## config.mk

```make
export PLATFORM = ihp-sg13g2
export DESIGN_NAME = scroll_scheduler
export DESIGN_NICKNAME = d
export VERILOG_FILES = /design/src/rtl/scroll_scheduler.sv
export SDC_FILE = /design/constraint.sdc
export NUM_CORES = 1
export LEC_CHECK = 0
export BUFFER_PORTS_ARGS = -buffer_cell sg13g2_buf_2
export CORE_MARGIN = 20
export CORE_UTILIZATION = 60
export CTS_BUF_LIST = sg13g2_buf_16
export DETAILED_ROUTE_END_ITERATION = 16
export PLACE_DENSITY = 0.81
export SLEW_MARGIN = 5
export SYNTH_ARGS = -nofsm -noshare
export SYNTH_HDL_FRONTEND = slang
export SYNTH_SLANG_ARGS = --single-unit
```

## constraint.sdc

```tcl
create_clock -name Clk -period 3.1 [get_ports Clk]
set_input_delay 0.31 -clock Clk [delete_from_list [all_inputs] [get_ports Clk]]
set_output_delay 0.31 -clock Clk [all_outputs]
set_load 0.02 [all_outputs]
```

## src/rtl/scroll_scheduler.sv

```systemverilog
// Game-state sequencer for the scrolling terrain: owns scroll position, speed,
// lap count and per-lap coin availability, advanced by a synchronized frame tick.
//
// state  | meaning
// IDLE   | waiting for start; all counters held at their initial values
// RUN    | scrolling; frame ticks advance position, coins can be collected
// PAUSED | everything frozen until the next pause press
// DEAD   | frozen after a collision; start accepted once the dead timer is full
module scroll_scheduler #(
  parameter int FRAME_MAX   = 3095,
  parameter int SPEED_INIT  = 2,
  parameter int SPEED_MAX   = 6,
  parameter int DEAD_FRAMES = 60
) (
  input  logic        Clk,
  input  logic        Reset_n,
  input  logic        frame_clk,
  input  logic        start,
  input  logic        pause,
  input  logic        collision,
  input  logic [2:0]  coin_hit,
  output logic [11:0] frame_counter,
  output logic        playing,
  output logic [2:0]  CoinStatus,
  output logic [2:0]  speed,
  output logic [3:0]  lap_count,
  output logic [1:0]  state
);

  localparam int TW = $clog2(DEAD_FRAMES + 1);
  localparam logic [12:0]   FRAME_LAST = 13'(FRAME_MAX);
  localparam logic [12:0]   FRAME_WRAP = 13'(FRAME_MAX + 1);
  localparam logic [2:0]    SPD_INIT   = 3'(SPEED_INIT);
  localparam logic [2:0]    SPD_MAX    = 3'(SPEED_MAX);
  localparam logic [TW-1:0] DEAD_FULL  = TW'(DEAD_FRAMES);

  typedef enum logic [1:0] {
    IDLE   = 2'd0,
    RUN    = 2'd1,
    PAUSED = 2'd2,
    DEAD   = 2'd3
  } state_t;

  state_t        state_q, state_nx;
  logic [11:0]   frame_nx;
  logic [2:0]    speed_nx, coins_nx;
  logic [3:0]    lap_nx;
  logic [TW-1:0] timer_q, timer_nx;
  logic          playing_nx;
  logic          fs1, fs2, fs3, pause_d;
  logic          tick, pause_edge;
  logic [12:0]   sum;

  // frame_clk is asynchronous to Clk: two-flop synchronizer plus edge detect
  assign tick       = fs2 & ~fs3;
  assign pause_edge = pause & ~pause_d;
  assign sum        = {1'b0, frame_counter} + {10'd0, speed};
  assign state      = state_q;

  always_ff @(posedge Clk or negedge Reset_n) begin
    if (!Reset_n) begin
      fs1           <= 1'b0;
      fs2           <= 1'b0;
      fs3           <= 1'b0;
      pause_d       <= 1'b0;
      state_q       <= IDLE;
      frame_counter <= 12'd0;
      speed         <= SPD_INIT;
      lap_count     <= 4'd0;
      CoinStatus    <= 3'b111;
      playing       <= 1'b0;
      timer_q       <= '0;
    end else begin
      fs1           <= frame_clk;
      fs2           <= fs1;
      fs3           <= fs2;
      pause_d       <= pause;
      state_q       <= state_nx;
      frame_counter <= frame_nx;
      speed         <= speed_nx;
      lap_count     <= lap_nx;
      CoinStatus    <= coins_nx;
      playing       <= playing_nx;
      timer_q       <= timer_nx;
    end
  end

  always_comb begin
    state_nx = state_q;
    frame_nx = frame_counter;
    speed_nx = speed;
    lap_nx   = lap_count;
    coins_nx = CoinStatus;
    timer_nx = timer_q;
    case (state_q)
      IDLE: begin
        frame_nx = 12'd0;
        speed_nx = SPD_INIT;
        lap_nx   = 4'd0;
        coins_nx = 3'b111;
        if (start) state_nx = RUN;
      end
      RUN: begin
        if (collision) begin
          state_nx = DEAD;
          timer_nx = '0;
        end else begin
          if (pause_edge) state_nx = PAUSED;
          coins_nx = CoinStatus & ~coin_hit;
          if (tick) begin
            if (sum > FRAME_LAST) begin
              // wrap restores every coin, overriding any hit this cycle
              frame_nx = 12'(sum - FRAME_WRAP);
              coins_nx = 3'b111;
              if (lap_count != 4'hF) lap_nx = lap_count + 4'd1;
              if (speed < SPD_MAX) speed_nx = speed + 3'd1;
            end else begin
              frame_nx = sum[11:0];
            end
          end
        end
      end
      PAUSED: begin
        if (pause_edge) state_nx = RUN;
      end
      DEAD: begin
        if (tick && timer_q < DEAD_FULL) timer_nx = TW'(timer_q + 1'b1);
        if (start && timer_q == DEAD_FULL) begin
          state_nx = IDLE;
          frame_nx = 12'd0;
          speed_nx = SPD_INIT;
          lap_nx   = 4'd0;
          coins_nx = 3'b111;
        end
      end
      default: state_nx = IDLE;
    endcase
    playing_nx = (state_nx == RUN);
  end

endmodule

```

==> results of run 1 <==
[metrics by stage]
stage,std cells,hold WS (ns),area (µm²),utilization (%),power [mW]
after global placement,294,0.1861,4108,68.61,0.7844
after floorplan,252,0.1836,3816,-,0.7538
final,308,0.1911,4543,75.88,1.371
after global routing,308,0.1980,4543,75.88,1.412
after detailed placement,294,0.1861,4108,68.61,0.7881
after CTS,308,0.1924,4543,75.88,1.375
[worst paths after layout]
kind / cells past startpoint / from / end / slack, ns
setup / recovery: 7 / state[0] / lap_count[1] / 1.60
hold / removal: 0 / fs1 / fs2 / 0.19
setup reg to reg: 7 / state[0] / lap_count[1] / 1.60
hold reg to reg: 0 / fs1 / fs2 / 0.19
max in group asynchronous: 3 / Reset_n / state[1] / 2.26
min in group asynchronous: 1 / Reset_n / frame_counter[7] / 0.36
[report_power, final]
part | switching [mW] | internal (mW) | total [mW]
clock network | 0.159 | 0.426 | 0.584
logic | 0.0643 | 0.0443 | 0.109
registers | 0.0224 | 0.655 | 0.678
total | 0.245 | 1.13 | 1.37
[layout make-up]
type | count | area [µm²] | area share [%]
Clock inverter | 5 | 27.22 | 0.5990
Multi-Input combinational cell | 192 | 1871 | 41.17
Timing Repair Buffer | 53 | 444.5 | 9.784
Clock buffer | 9 | 408.2 | 8.986
Inverter | 14 | 78.02 | 1.717
Sequential cell | 35 | 1715 | 37.74
[registers in the layout (all words and copies together), names as in the netlist]
register       cells
lap_count          4
timer_q            6
CoinStatus         3
speed              3
playing            1
fs3                1
frame_counter     12
pause_d            1
fs2                1
state              2
fs1                1
[synth_stat cells, types with 3 or more instances]
master     n
a21oi_1   22
buf_8      3
nand2_1   20
a221oi_1   6
or2_1      4
a22oi_1    6
nor4_1     4
a21o_1    10
nand2b_1   8
and2_1     5
buf_1      4
buf_4      3
nor2_1    19
nor3_1     9
o21ai_1   34
nand3_1   11
inv_1     13
or4_1      3
dfrbpq_1  35
nand4_1    8
nor2b_1    5
[cells by family (layout without fill, tap and decap cells)]
kind of cell           after synthesis  in the layout  share of synthesized area (%)
flip-flops                          35             35                          44.94
AO/OA/AOI/OAI                       80             80                          21.39
multiplexers                         1              1                         0.4755
buffers and inverters               25             81                          6.039
XOR/XNOR                             4              4                          1.522
AND/OR/NAND/NOR                    107            107                          25.63
[metal layers]
metal / global-route usage, % / vias up / routed length [µm]
Metal2: 18.18 / 876 / 3481
Metal3: 11.23 / 48 / 3371
Metal5: 0 / - / 0
Metal1: - / 1040 / -
Metal4: 0.1350 / 0 / 308
[critical path, delay by kind of cell (launching register included)]
family	cells	cell delay, ns
and+or+nand+nor	3	0.61
AOI/OAI and AO/OA	3	0.36
DFF	1	0.20
buffers and inverters	1	0.18
==> impl_metrics.ini, run 1 <==
[hold_path]
hold_path.class = register to register

[cells_and_area]
final_common_cell = dfrbpq_1
diodes = 0
syn_to_final_growth_pct = 19.07
drive_gt1_share_pct = 15.91
finish.net_count = 314
fill_cells = 266
mostFrequentLayoutCells = dfrbpq_1 (35), o21ai_1 (34), buf_2 (33)

[pwr]
p_per_area_mw_per_mm2 = 301.7
p_leak_nw = 122.2
ir_drop_v = 0.003383

[yosys]
syn_nets = 261
yosysSeqAreaShare_pct = 44.94
synth_flop_cell = dfrbpq_1
synth_warnings = 1
synth_cells = 252
synth_cell_types = 35
ys_top_cells_by_area = dfrbpq_1 (45%), o21ai_1 (8.1%), a21oi_1 (5.2%)
synth.top_cell.area_share_pct = 44.94
synth_area_mm2 = 0.003816
ys_seq_elements = 35
yosys.area.top_type = dfrbpq_1
avgSynthCellArea_um2 = 15.14

[clock_tree]
cts_setup_buffers = 0
cts_sinks = 35
cts_tree = done
post_cts_resized = 0
clock_path_buffers = 2
cts_hold_buf = 0
clkLatencyLatePin_ns = 0.16
clk_pin_slew_worst_paths_ns = 0.02
cts_root_buf = buf_16
numCtsBuffers = 9
htreeDepth = 3

[timing]
finClkSkew_ns = 0.002070
rsz0062_at_grt = false
setup_viol = 0
drv_fanout = 0
worstMarginPinSlew_ns = 0.3921
max_freq_ghz = 0.6657
relSlewSlack_pct = 84.36
slew_viol_final = 0
fin_crit_ns = 1.502
layout_setup_ws_ns = 1.598
finalHoldViolCount = 0
fin_crit_sh_pct = 48.46
setup_tns_ns = 0

[critical_path]
crit_path_top_delay_cell = and4_1
end_kind = register
startpoint_type = register
critPathKind = register to register
critPathMaxStageDelay_ns = 0.29
cp_data_arrival_time_ns = 1.52
path_cells = buf_1 > nand2_2 > or4_1 > a21oi_2 > and4_1 > a21oi_1 > a221oi_1
required_ns = 3.12
path_max_fanout = 8

[route]
drc = 0
drtPass1Iterations = 4
wire_per_inst_um = 23.25
totalWireLength_mm = 7.161
ant_nets = 0
vias_per_cell = 6.377
drt_iter0_markers = 152
num_vias = 1964

[floorplan]
ioPinCount = 34
die_height_um = 119.7
initial_core_util_pct = 63.73
die_area_mm2 = 0.01434
die_w_um = 119.7
coreArea_mm2 = 0.005988
taps = 0
rows = 20

[place]
gp_congestion = 0.4947
pre_cts_ws_ns = 1.620
dp_hpwl_mm = 5.402
port_buffers = 33

[global_routing]
grt-ovfl-total = 0
grt_max_degree = 9
antenna_found_initial = 0
grt_pass1_vias = 1953
grt_pass1_wl_mm = 11.46
globalRouteTotalUtil_pct = 7.164

[run_status]
status = finished, final reports clean

[run]
drv_cap = 0
(Power assumes the default switching activity.)
==> run 2: changes to the inputs <==
--- a/config.mk
+++ b/config.mk
@@ -5,12 +5,13 @@
 export SDC_FILE = /design/constraint.sdc
 export NUM_CORES = 1
 export LEC_CHECK = 0
+export ABC_AREA = 1
 export BUFFER_PORTS_ARGS = -buffer_cell sg13g2_buf_2
 export CORE_MARGIN = 20
-export CORE_UTILIZATION = 60
+export CORE_UTILIZATION = 56
 export CTS_BUF_LIST = sg13g2_buf_16
 export DETAILED_ROUTE_END_ITERATION = 16
-export PLACE_DENSITY = 0.81
+export PLACE_DENSITY = 0.77
 export SLEW_MARGIN = 5
 export SYNTH_ARGS = -nofsm -noshare
 export SYNTH_HDL_FRONTEND = slang
==> constraint.sdc (replaced) <==
create_clock -name Clk -period 1.4 [get_ports Clk]
set_input_delay 0.14 -clock Clk [delete_from_list [all_inputs] [get_ports Clk]]
set_output_delay 0.14 -clock Clk [all_outputs]
set_load 0.02 [all_outputs]
==> run 2 against run 1 <==
Net effect:
- the run now ends with setup timing unresolved
- largest cell class is now sequential cells
- combinational power grew to 13 times the previous value
- sequential power grew to 2.8 times the previous value
- hold slack worse by 0.12 ns
==> impl_metrics.ini, run 2 <==
[route]
metal3_length_mm = 3.326
totalWireLength_mm = 8.305
vias_per_cell = 5.690
wl_metal4_um = 765
drc = 0
ant_nets = 0
metal2_length_mm = 4.204
drt_iter0_markers = 150
wire_per_inst_um = 21.97
drtPass1Iterations = 4
num_vias = 2151

[place]
dp_hpwl_mm = 5.066
gp_congestion = 0.5186
dp.cells = 328
pre_cts_ws_ns = -0.4488
port_buffers = 33

[cells_and_area]
final_common_cell = buf_1
mostFrequentLayoutCells = buf_1 (80), nand2_1 (43), inv_1 (39)
drive_gt1_share_pct = 22.22
final_cells = 378
regArea_mm2 = 0.001720
largest_reg_flops = 12
reg.largest.list = frame_counter: 12 flops, timer_q: 6 flops, lap_count: 4 flops
final_util_pct = 83.77
top_register = frame_counter
finish.net_count = 384
diodes = 0
fill_cells = 199
syn_to_final_growth_pct = 43.29
multi_input_area_mm2 = 0.001588

[floorplan]
die_area_mm2 = 0.01400
die_w_um = 118.3
coreArea_mm2 = 0.005879
ioPinCount = 34
initial_core_util_pct = 58.46
die_height_um = 118.3
taps = 0
rows = 20

[yosys]
synth_cell_types = 23
yosys.area.top_type = dfrbpq_1
yosysMostFrequentCell = nand2_1
yosysSeqAreaShare_pct = 49.89
synth_cells = 245
synth_warnings = 1
syn_nets = 254
avgSynthCellArea_um2 = 14.03
ys_top_cells_by_area = dfrbpq_1 (50%), nand2_1 (11%), inv_1 (5.9%)
ys_seq_elements = 35
synth_common_cells = nand2_1 (52), inv_1 (37), dfrbpq_1 (35)
synth_area_mm2 = 0.003436
synth_flop_cell = dfrbpq_1
synth.top_cell.area_share_pct = 49.89

[pwr]
p_leak_nw = 106.6
p_per_area_mw_per_mm2 = 937.7
ir_drop_v = 0.01287

[critical_path]
cp_common_cell = buf_1
path_max_fanout = 4
cp_data_arrival_time_ns = 2.03
critPathKind = register to register
required_ns = 1.43
path_cells = nand2_2 > buf_1 > o21ai_1 > nand2_1 > nand2_2 > buf_1 > buf_1 > buf_1 > xnor2_1 > inv_1 > nor2_2 > inv_1 > nand3_1 > nand2_2 > nand2_2 > o21ai_1 > buf_2 > buf_1 > inv_2 > nand2b_2 > a21oi_2
startpoint_type = register
critPathMaxStageDelay_ns = 0.20
crit_path_top_delay_cell = dfrbpq_2
path_buf_inv = 9
end_kind = register
crit_family = buffers and inverters

[timing]
slew_viol_final = 0
setup_viol = 20
max_freq_ghz = 0.4984
finClkSkew_ns = 0.002116
fin_crit_sh_pct = 143.3
finalHoldViolCount = 0
drv_fanout = 0
worstMarginPinSlew_ns = 0.2815
relSlewSlack_pct = 88.77
layout_setup_ws_ns = -0.6064
fin_crit_ns = 2.006
setup_tns_ns = -10.68
rsz0062_at_grt = true

[run_status]
violations = setup timing
status = finished with violations

[clock_tree]
cts_sinks = 35
cts_root_buf = buf_16
clkLatencyLatePin_ns = 0.16
numCtsBuffers = 9
clk_pin_slew_worst_paths_ns = 0.02
clock_path_buffers = 2
cts_hold_buf = 0
htreeDepth = 3
cts_tree = done

[global_routing]
grt_max_degree = 9
globalRouteTotalUtil_pct = 8.442
grt_pass1_wl_mm = 13.01
grt-ovfl-total = 0
grt_pass1_vias = 2012
antenna_found_initial = 0

[hold_path]
hold_path.class = input port to register

[run]
drv_cap = 0
==> run 2: cell types whose count changed in the layout (fill, tap and decap cells not counted), sizes merged, moves of 3 or more <==
| cell | change |
|---|---|
| buf | +66 |
| nand2 | +35 |
| inv | +24 |
| o21ai | -12 |
| a21o | -10 |
| a22oi | -6 |
| nor2 | +6 |
| a221oi | -5 |
| a21oi | -4 |
| and2 | -4 |
| nor4 | -4 |
| nor3 | -3 |
| or2 | -3 |
| or4 | -3 |
==> run 2: final timing paths <==
path | slack [ns] | from | to | depth (start not counted)
min in group asynchronous | 0.21 | Reset_n | frame_counter[3] | 1
worst max register to register | -0.61 | speed[0] | lap_count[3] | 21
max in group asynchronous | 0.84 | Reset_n | frame_counter[9] | 2
worst min register to register | 0.19 | fs1 | fs2 | 0
worst max-delay path | -0.61 | speed[0] | lap_count[3] | 21
worst min-delay path | 0.07 | frame_clk | fs1 | 1
==> run 2: report_power, final <==
part / total, mW / switching, mW / internal [mW]
logic: 1.43 / 0.903 / 0.529
clock network: 1.29 / 0.347 / 0.942
registers: 1.90 / 0.145 / 1.75
==> run 2: timing repair <==
action,4_1_cts,5_1_grt
pin swaps,6,15
setup buffers,35,6
endpoints found under the setup margin,19,22
resized for setup,11,17
==> run 2: cells by family (layout without fill, tap and decap cells) <==
kind of cell | Yosys count | in the layout | synth area share (%)
xor gates and xnor gates | 4 | 4 | 1.690
and+or+nand+nor | 125 | 125 | 30.62
buffers and inverters | 38 | 171 | 6.177
DFF | 35 | 35 | 49.89
AOI/OAI and AO/OA | 43 | 43 | 11.62
==> run 2: cell type report <==
| cell class | instances | share of cell area [%] |
|---|---|---|
| multi-input combinational | 172 | 32.24 |
| clock inverter | 5 | 0.5527 |
| timing repair buffer | 119 | 19.57 |
| clock buffer | 9 | 8.290 |
| inverter | 38 | 4.422 |
| sequential | 35 | 34.93 |
==> run 2: through the flow <==
stage / cell area [µm²] / power, mW / hold slack, ns
floorplan: 3442 / 2.595 / 0.1722
global placement: 4113 / 3.063 / 0.1854
detailed placement: 4113 / 3.105 / 0.1853
CTS: 4850 / 4.502 / 0.06583
global route: 4924 / 4.846 / 0.06416
finish: 4924 / 4.617 / 0.07379
==> run 2: worst register-to-register path, stage delays in order, from the launching register on <==
cell and delay [ns]:
dfrbpq_2 0.20, nand2_2 0.08, buf_1 0.08, o21ai_1 0.13
nand2_1 0.09, nand2_2 0.05, buf_1 0.08, buf_1 0.07
buf_1 0.09, xnor2_1 0.11, inv_1 0.09, nor2_2 0.05
inv_1 0.04, nand3_1 0.12, nand2_2 0.07, nand2_2 0.07
o21ai_1 0.10, buf_2 0.12, buf_1 0.09, inv_2 0.05
nand2b_2 0.04, a21oi_2 0.04
==> run 2: per-layer routing <==
| layer | up-vias | share of wire, % | global-route usage [%] |
|---|---|---|---|
| Metal4 | 4 | 9.2 | 0.6849 |
| Metal1 | 1085 | - | - |
| Metal3 | 112 | 40 | 12.06 |
| Metal2 | 950 | 51 | 22.50 |
| Metal5 | - | 0.096 | 0 |
